`src/rtl/pipeline_types.sv`:
```
// Shared pipeline types for the RV32IM core: ID/EX and EX/MEM bundles,
// ALU and mul/div operation encodings, and the decode helper for the ALU.
package pipeline_types;

    localparam logic [6:0] FUNC7_ALT = 7'b0100000;
    localparam logic [6:0] FUNC7_MD  = 7'b0000001;

    typedef struct packed {
        logic       valid;
        logic       mem_en;
        logic       wb_en;
        logic       imm_sel;
        logic       md;
        logic [2:0] func3;
        logic [6:0] func7;
    } ctrl_t;

    typedef struct packed {
        logic [4:0] addr;
    } rd_addr_t;

    typedef struct packed {
        ctrl_t       ctrl;
        logic [31:0] rs1;
        logic [31:0] rs2;
        logic [31:0] imm;
        rd_addr_t    rd;
    } id_ex_t;

    typedef struct packed {
        logic [4:0]  addr;
        logic [31:0] value;
    } rd_res_t;

    typedef struct packed {
        logic [31:0] value;
    } rs_res_t;

    typedef struct packed {
        ctrl_t   ctrl;
        rd_res_t rd;
        rs_res_t rs;
    } ex_mem_t;

    typedef enum logic [3:0] {
        ALU_ADD, ALU_SUB, ALU_SLL, ALU_SLT, ALU_SLTU,
        ALU_XOR, ALU_SRL, ALU_SRA, ALU_OR, ALU_AND
    } alu_op_e;

    // Encoded exactly as func3 of the RV32M instructions.
    typedef enum logic [2:0] {
        MD_MUL    = 3'b000,
        MD_MULH   = 3'b001,
        MD_MULHSU = 3'b010,
        MD_MULHU  = 3'b011,
        MD_DIV    = 3'b100,
        MD_DIVU   = 3'b101,
        MD_REM    = 3'b110,
        MD_REMU   = 3'b111
    } md_op_e;

    typedef enum logic [1:0] {
        MD_IDLE,
        MD_BUSY,
        MD_DONE
    } md_state_e;

    // Map func3 plus the func7 "alternate" bit onto an ALU operation.
    function automatic alu_op_e decode_alu(input logic [2:0] func3, input logic alt);
        case (func3)
            3'b000:  decode_alu = alt ? ALU_SUB : ALU_ADD;
            3'b001:  decode_alu = ALU_SLL;
            3'b010:  decode_alu = ALU_SLT;
            3'b011:  decode_alu = ALU_SLTU;
            3'b100:  decode_alu = ALU_XOR;
            3'b101:  decode_alu = alt ? ALU_SRA : ALU_SRL;
            3'b110:  decode_alu = ALU_OR;
            default: decode_alu = ALU_AND;
        endcase
    endfunction

endpackage

```
`src/rtl/ex_stage_muldiv.sv`:
```
// Iterative RV32M unit: 32 radix-2 steps on operand magnitudes (shift-add
// multiply or restoring divide), then sign fix-up held in DONE until acked.
module muldiv_iter
    import pipeline_types::*;
(
    input  logic        iClk,
    input  logic        nRst,
    input  logic        iStart,
    input  logic [2:0]  iOp,
    input  logic [31:0] iA,
    input  logic [31:0] iB,
    input  logic        iAck,
    output logic        oBusy,
    output logic        oDone,
    output logic [31:0] oResult
);

    md_state_e   state, stateNext;
    logic [4:0]  count;
    md_op_e      opReg;
    logic [31:0] aReg, bReg;      // operand magnitudes
    logic [31:0] hi, lo;          // product {hi,lo}, or remainder hi / quotient lo
    logic        negA, negB, bZero;

    md_op_e      opIn;
    logic        aSigned, bSigned, negAIn, negBIn;
    logic [31:0] absA, absB;
    logic [32:0] mulSum, divShift, divDiff;
    logic        divGe;
    logic [63:0] prodFix;
    logic [31:0] quoFix, remFix;

    // Operand signedness and magnitudes for an op about to start
    always_comb begin
        opIn    = md_op_e'(iOp);
        aSigned = opIn inside {MD_MUL, MD_MULH, MD_MULHSU, MD_DIV, MD_REM};
        bSigned = opIn inside {MD_MUL, MD_MULH, MD_DIV, MD_REM};
        negAIn  = aSigned & iA[31];
        negBIn  = bSigned & iB[31];
        absA    = negAIn ? -iA : iA;
        absB    = negBIn ? -iB : iB;
    end

    // One radix-2 step of each algorithm; the op decides which is kept
    always_comb begin
        mulSum   = {1'b0, hi} + (lo[0] ? {1'b0, aReg} : 33'd0);
        divShift = {hi, lo[31]};
        divGe    = divShift >= {1'b0, bReg};
        divDiff  = divShift - {1'b0, bReg};
    end

    // State register
    always_ff @(posedge iClk or negedge nRst) begin
        if (!nRst) begin
            state <= MD_IDLE;
        end else begin
            // NOTE: sequential state uses non-blocking assignments so every
            // register samples pre-edge values regardless of statement order.
            state <= stateNext;
        end
    end

    // Next-state logic
    always_comb begin
        // NOTE: default first so no path leaves stateNext unassigned, which
        // would otherwise infer a latch.
        stateNext = state;
        case (state)
            MD_IDLE: if (iStart)         stateNext = MD_BUSY;
            MD_BUSY: if (count == 5'd31) stateNext = MD_DONE;
            MD_DONE: if (iAck)           stateNext = MD_IDLE;
            default:                     stateNext = MD_IDLE;
        endcase
    end

    // Operand latch on start, then iterate while BUSY
    always_ff @(posedge iClk or negedge nRst) begin
        if (!nRst) begin
            count <= '0;
            opReg <= MD_MUL;
            aReg  <= '0;
            bReg  <= '0;
            hi    <= '0;
            lo    <= '0;
            negA  <= 1'b0;
            negB  <= 1'b0;
            bZero <= 1'b0;
        end else if (state == MD_IDLE && iStart) begin
            count <= '0;
            opReg <= opIn;
            aReg  <= absA;
            bReg  <= absB;
            hi    <= '0;
            lo    <= opIn[2] ? absA : absB;
            negA  <= negAIn;
            negB  <= negBIn;
            bZero <= (iB == 32'd0);
        end else if (state == MD_BUSY) begin
            count <= count + 5'd1;
            if (opReg[2]) begin
                hi <= divGe ? divDiff[31:0] : divShift[31:0];
                lo <= {lo[30:0], divGe};
            end else begin
                hi <= mulSum[32:1];
                lo <= {mulSum[0], lo[31:1]};
            end
        end
    end

    // Sign correction and result select; divide by zero keeps an all-ones
    // quotient and a remainder equal to the dividend
    always_comb begin
        prodFix = (negA ^ negB) ? -{hi, lo} : {hi, lo};
        quoFix  = bZero ? 32'hFFFF_FFFF : ((negA ^ negB) ? -lo : lo);
        remFix  = negA ? -hi : hi;
        case (opReg)
            MD_MUL:                       oResult = prodFix[31:0];
            MD_MULH, MD_MULHSU, MD_MULHU: oResult = prodFix[63:32];
            MD_DIV, MD_DIVU:              oResult = quoFix;
            default:                      oResult = remFix;
        endcase
    end

    // Busy covers the start cycle too, so the front end stalls at once;
    // forced low during reset
    assign oBusy = nRst & ((state == MD_IDLE && iStart) || state == MD_BUSY);
    assign oDone = (state == MD_DONE);

endmodule

```
`src/rtl/ex_stage.sv`:
```
// Execute stage: single-cycle ALU and address generation, plus the iterative
// mul/div unit that stalls the front end while it runs.
module ex_stage
    import pipeline_types::*;
#(
    parameter int XLEN  = 32,
    parameter bit MD_EN = 1'b1
)(
    input  logic    iClk,
    input  logic    nRst,
    input  logic    iEn,
    input  logic    iStall,
    input  id_ex_t  iID,
    output ex_mem_t oEX,
    output logic    oStall
);

    logic [XLEN-1:0] opB, aluRes, memAddr;
    logic [4:0]      shamt;
    alu_op_e         aluOp;
    logic            aluGo, mdStart;
    logic            mdStall, mdDone;
    logic [31:0]     mdResult;
    ctrl_t           mdCtrl;
    logic [4:0]      mdRdAddr;
    logic [31:0]     mdRs2;
    ex_mem_t         exNext;

    // Inline ALU and load/store address generation
    always_comb begin
        opB     = iID.ctrl.imm_sel ? iID.imm : iID.rs2;
        shamt   = opB[4:0];
        aluOp   = decode_alu(iID.ctrl.func3, |(iID.ctrl.func7 & FUNC7_ALT));
        memAddr = iID.rs1 + iID.imm;
        case (aluOp)
            ALU_ADD:  aluRes = iID.rs1 + opB;
            ALU_SUB:  aluRes = iID.rs1 - opB;
            ALU_SLL:  aluRes = iID.rs1 << shamt;
            ALU_SLT:  aluRes = {{(XLEN-1){1'b0}}, $signed(iID.rs1) < $signed(opB)};
            ALU_SLTU: aluRes = {{(XLEN-1){1'b0}}, iID.rs1 < opB};
            ALU_XOR:  aluRes = iID.rs1 ^ opB;
            ALU_SRL:  aluRes = iID.rs1 >> shamt;
            ALU_SRA:  aluRes = XLEN'($signed(iID.rs1) >>> shamt);
            ALU_OR:   aluRes = iID.rs1 | opB;
            default:  aluRes = iID.rs1 & opB;
        endcase
    end

    assign aluGo   = iEn & iID.ctrl.valid & ~iID.ctrl.md;
    assign mdStart = iEn & iID.ctrl.valid & iID.ctrl.md;

    generate
        if (MD_EN) begin : g_md
            muldiv_iter u_muldiv (
                .iClk    (iClk),
                .nRst    (nRst),
                .iStart  (mdStart),
                .iOp     (iID.ctrl.func3),
                .iA      (iID.rs1),
                .iB      (iID.rs2),
                .iAck    (~iStall),
                .oBusy   (mdStall),
                .oDone   (mdDone),
                .oResult (mdResult)
            );
        end else begin : g_no_md
            // Mul/div instructions fall through to the bubble path below.
            assign mdStall  = 1'b0;
            assign mdDone   = 1'b0;
            assign mdResult = '0;
        end
    endgenerate

    // Capture the mul/div instruction's side-band fields while it is stalled
    // so the result is tagged correctly even if upstream moves on in DONE
    always_ff @(posedge iClk or negedge nRst) begin
        if (!nRst) begin
            mdCtrl   <= '0;
            mdRdAddr <= '0;
            mdRs2    <= '0;
        end else if (mdStall) begin
            mdCtrl   <= iID.ctrl;
            mdRdAddr <= iID.rd.addr;
            mdRs2    <= iID.rs2;
        end
    end

    // Next EX/MEM bundle: mul/div result, bubble, or ALU/memory result
    always_comb begin
        exNext = '0;
        if (mdDone) begin
            exNext.ctrl     = mdCtrl;
            exNext.rd.addr  = mdRdAddr;
            exNext.rd.value = mdResult;
            exNext.rs.value = mdRs2;
        end else if (!mdStall && aluGo) begin
            exNext.ctrl     = iID.ctrl;
            exNext.rd.addr  = iID.rd.addr;
            exNext.rd.value = iID.ctrl.mem_en ? memAddr : aluRes;
            exNext.rs.value = iID.rs2;
        end
    end

    // EX/MEM pipeline register, held while the memory stage stalls
    always_ff @(posedge iClk or negedge nRst) begin
        if (!nRst) begin
            oEX <= '0;
        end else if (!iStall) begin
            oEX <= exNext;
        end
    end

    assign oStall = mdStall;

endmodule

```
`config.mk`:
```
export PLATFORM = ihp-sg13g2
export DESIGN_NAME = ex_stage
export DESIGN_NICKNAME = d
export VERILOG_FILES = /design/src/rtl/pipeline_types.sv /design/src/rtl/ex_stage_muldiv.sv /design/src/rtl/ex_stage.sv
export SDC_FILE = /design/constraint.sdc
export NUM_CORES = 2
export LEC_CHECK = 0
export ABC_AREA = 1
export BUFFER_PORTS_ARGS = -buffer_cell sg13g2_buf_2
export CORE_MARGIN = 22
export CORE_UTILIZATION = 63
export CTS_CLUSTER_DIAMETER = 80
export DETAILED_ROUTE_END_ITERATION = 12
export PLACE_DENSITY = 0.9
export SLEW_MARGIN = 10
export SYNTH_ARGS = -nofsm -noshare
export SYNTH_HDL_FRONTEND = slang
export SYNTH_SLANG_ARGS = --single-unit
```
`constraint.sdc`:
```
create_clock -name iClk -period 3.91 [get_ports iClk]
set_input_delay 0 -clock iClk [delete_from_list [all_inputs] [get_ports iClk]]
set_output_delay 0 -clock iClk [all_outputs]
set_load 0.02 [all_outputs]
```
==> reports/qor.csv <==
metric,value,unit
CTS Root Cell,buf_16,
hold endpoint,oEX[15]$_DFFE_PN0N_,
Hold Path Stages,3,
row cnt,73,
Routed Antenna Nets,0,
clk slew on worst S/H paths,0.03,ns
final setup margin,-0.546,ns
synth top area cells,"dfrbpq_1, nand2_1, o21ai_1",
chip height,324,um
Layout Cells excl Fill,5018,
routed vias/inst,7.57,
fin crit share,114,%
biggest cell delay along the critical path,0.20,ns
CTS Sinks,277,
Least-Margin Pin Slew,0.513,ns
# diodes,0,
Syn. warnings,1,
Post-Syn Area,0.0495,mm^2
#FFs+latches synth,277,
worst reg2reg path startpoint,g_md.u_muldiv.lo[0]$_DFFE_PN0P_,
CP Max Fanout,5,
Flop pwr share,35.4,%
CTS tree,built,
Worst Path Required,4.04,ns
"Net Count, Synth",4633,
global route overflow,0,
Cells after Synth,4513,
Net Sw Power,0.00690,W
failing checks,negative setup slack,
global-route wire length before repair,235,mm
Core Box Area,0.0772,mm^2
max-cap viol count,0,
worst skew pair latency,0.29,ns
die area,0.105,mm^2
fillers,3492,
Num CTS Buffers,47,
Vias,38010,
Worst setup SP type,flip-flop,
P_leak,1700,nW
# Taps,0,
IO Pins,205,
Comb power frac,47.0,%
capture point of the worst reg-to-reg path,oEX[62]$_DFFE_PN0N_,
headroom to the max-slew limit,79.5,%
fin crit period,4.46,ns
Pins Over Slew Limit,0,
worst hold path type,primary input to flip-flop,
initial antenna violation count,0,
placed cells,4748,
Fin. Hold Viols,0,
total track usage,19.2,%
R2R cell count,44,
power per standard cell area,301,mW/mm^2
Post-DP HPWL,125,mm
syn avg cell area,11.0,um^2
Layout area overhead,13.7,%
WL final,173,mm
H-Tree Level Count,3,
cell-internal power,0.0100,W
"worst slack, placed",-0.0892,ns
clock tree buffer depth,3,
DRT iter0 DRCs,5012,
largest net degree at the start of global routing,9,
Crit-path slowest cell,nand3b_1,
Max Clock Freq,224,MHz
R2R Setup Slk,-0.55,ns
top-area cell type share of the netlist area,27.4,%
post-synth cell types,32,
vias in the first global route,31658,
drt drc,0,
share of cells above drive strength 1,8.03,%
maximum vdd ir drop,0.00999,V
Setup-failing EPs final,41,
pins over their fanout limit,0,
Starting Density,64.1,%
Layout Nets,5131,
power share of the clock group,17.6,%
Crit Path Class,flip-flop to flip-flop,
CP dominant cell by count,nor2_2,
RePlAce Congestion,0.666,
post-route clock skew,0.0177,ns
CP startpoint,g_md.u_muldiv.lo[0]$_DFFE_PN0P_,
CP endpoint kind,flip-flop,
wire length per cell,34.5,um
status,finished with violations,
Port Buf Inserts,204,
number of detailed-route iterations in the first pass,6,
sw frac,40.7,%
register area,0.0136,mm^2
min-delay src,iID[52],
Die W,324,um
post-synth top area cell,dfrbpq_1,
register area share after synthesis,27.4,%
CP Data Arrival Time,4.58,ns
multi-input logic area,0.0307,mm^2
RSZ-0062 raised after global routing,true,
power groups by stage:
stage / combinational (W) / sequential (W) / clock [W]
floorplan: 0.00527 / 0.00556 / 0
finish: 0.00797 / 0.00600 / 0.00297
global route: 0.00847 / 0.00604 / 0.00302
detailed placement: 0.00671 / 0.00592 / 0
global placement: 0.00650 / 0.00589 / 0
CTS: 0.00688 / 0.00591 / 0.00287
synth_stat cells (all sizes together):
master / n
nor3: 73
nand2: 908
nand4: 25
nor2: 474
nand3: 348
and2: 14
mux2: 39
dfrbpq: 277
a221oi: 30
a21oi: 406
inv: 483
o21ai: 504
a21o: 51
a22oi: 166
nor2b: 32
xor2: 10
nand2b: 109
nor4: 24
or2: 3
and3: 14
xnor2: 116
nand3b: 51
buf: 356
flip-flops by register name, summed over array words and instances (netlist names):
| register | count |
|---|---|
| g_md.u_muldiv.count | 5 |
| mdRs2 | 32 |
| oEX | 84 |
| mdRdAddr | 5 |
| g_md.u_muldiv.aReg | 32 |
| g_md.u_muldiv.negA | 1 |
| g_md.u_muldiv.bReg | 32 |
| g_md.u_muldiv.bZero | 1 |
| mdCtrl | 15 |
| g_md.u_muldiv.negB | 1 |
| g_md.u_muldiv.hi | 32 |
| g_md.u_muldiv.opReg | 3 |
| g_md.u_muldiv.state | 2 |
| g_md.u_muldiv.lo | 32 |
routing by layer:
layer | vias up | wire length, um | GRT usage [%] | part of all wire [%]
Metal1 | 16111 | - | - | -
Metal2 | 16808 | 64300 | 45.2 | 37
Metal3 | 4676 | 66400 | 27.5 | 38
Metal4 | 415 | 38800 | 5.99 | 22
Metal5 | - | 3430 | 0.418 | 2.0
cells in the final DEF, fill, tap and decap left out, types with 7 or more instances in the layout:
master,count
buf_1,532
a221oi_1,30
a21o_1,51
xnor2_1,116
xor2_1,10
inv_4,7
buf_2,211
a22oi_1,166
dlygate4sd3_1,48
nor3_1,69
and2_1,14
o21ai_1,504
nand3_1,348
nand3b_1,51
nand2_2,42
nand2_1,866
mux2_1,39
nor2_2,30
nand4_1,25
dfrbpq_1,274
nor2b_1,32
a21oi_2,20
and3_1,14
buf_16,53
nor2_1,444
nor4_1,23
nand2b_1,108
inv_1,462
buf_8,10
inv_2,17
a21oi_1,386
metrics by stage:
step | power, W | utilization, % | instance area, um^2 | TNS (ns) | hold slack, ns
4_1_cts | 0.0157 | 70.8 | 54700 | 0 | 0.00392
2_1_floorplan | 0.0108 | - | 49500 | 0 | 0.0970
3_3_place_gp | 0.0124 | 66.5 | 51400 | 0 | 0.201
3_5_place_dp | 0.0126 | 66.5 | 51400 | -0.169 | 0.201
5_1_grt | 0.0175 | 72.9 | 56300 | -21.15 | 0.0157
6_report | 0.0169 | 72.9 | 56300 | -12.77 | 0.0322
layout make-up:
cell class	count	share of cell area [%]
inverters	483	4.78
clock buffers	53	4.23
repair buffers	805	12.2
flip-flops and latches	277	24.1
multi-input cells	3397	54.6
clock inverters	3	0.0387
cells by family after synthesis:
kind of cell | synth area share, %
AO/OA/AOI/OAI | 22.5
XOR/XNOR | 3.69
buffers and inverters | 11.1
flip-flops | 27.4
multiplexers | 1.43
AND/OR/NAND/NOR | 33.8
how the worst max path moves through the flow:
stage | endpoint | slack [ns] | depth (start not counted)
2_1_floorplan | oEX[53]$_DFFE_PN0N_ | 0.42 | 46
3_3_place_gp | oEX[59]$_DFFE_PN0N_ | 0.01 | 44
3_5_place_dp | oEX[59]$_DFFE_PN0N_ | -0.09 | 44
4_1_cts | oEX[59]$_DFFE_PN0N_ | 0.009 | 44
5_1_grt | oEX[62]$_DFFE_PN0N_ | -0.66 | 44
6_report | oEX[62]$_DFFE_PN0N_ | -0.55 | 44
critical path, delay by kind of cell (launching register included):
family,cells,cell delay [ns]
buffers and inverters,10,0.59
AND/OR/NAND/NOR,28,2.85
AO/OA/AOI/OAI,6,0.65
flip-flops,1,0.19
repair_timing:
action / 4_1_cts / 5_1_grt
hold buffers: 48 / 0
hold endpoints to repair: 67 / 0
setup buffers: 12 / 164
gates resized for setup: 7 / 108
pin swaps: 2 / 61
endpoints found under the setup margin: 27 / 74
No activity file was read; power rests on OpenSTA's default activity.
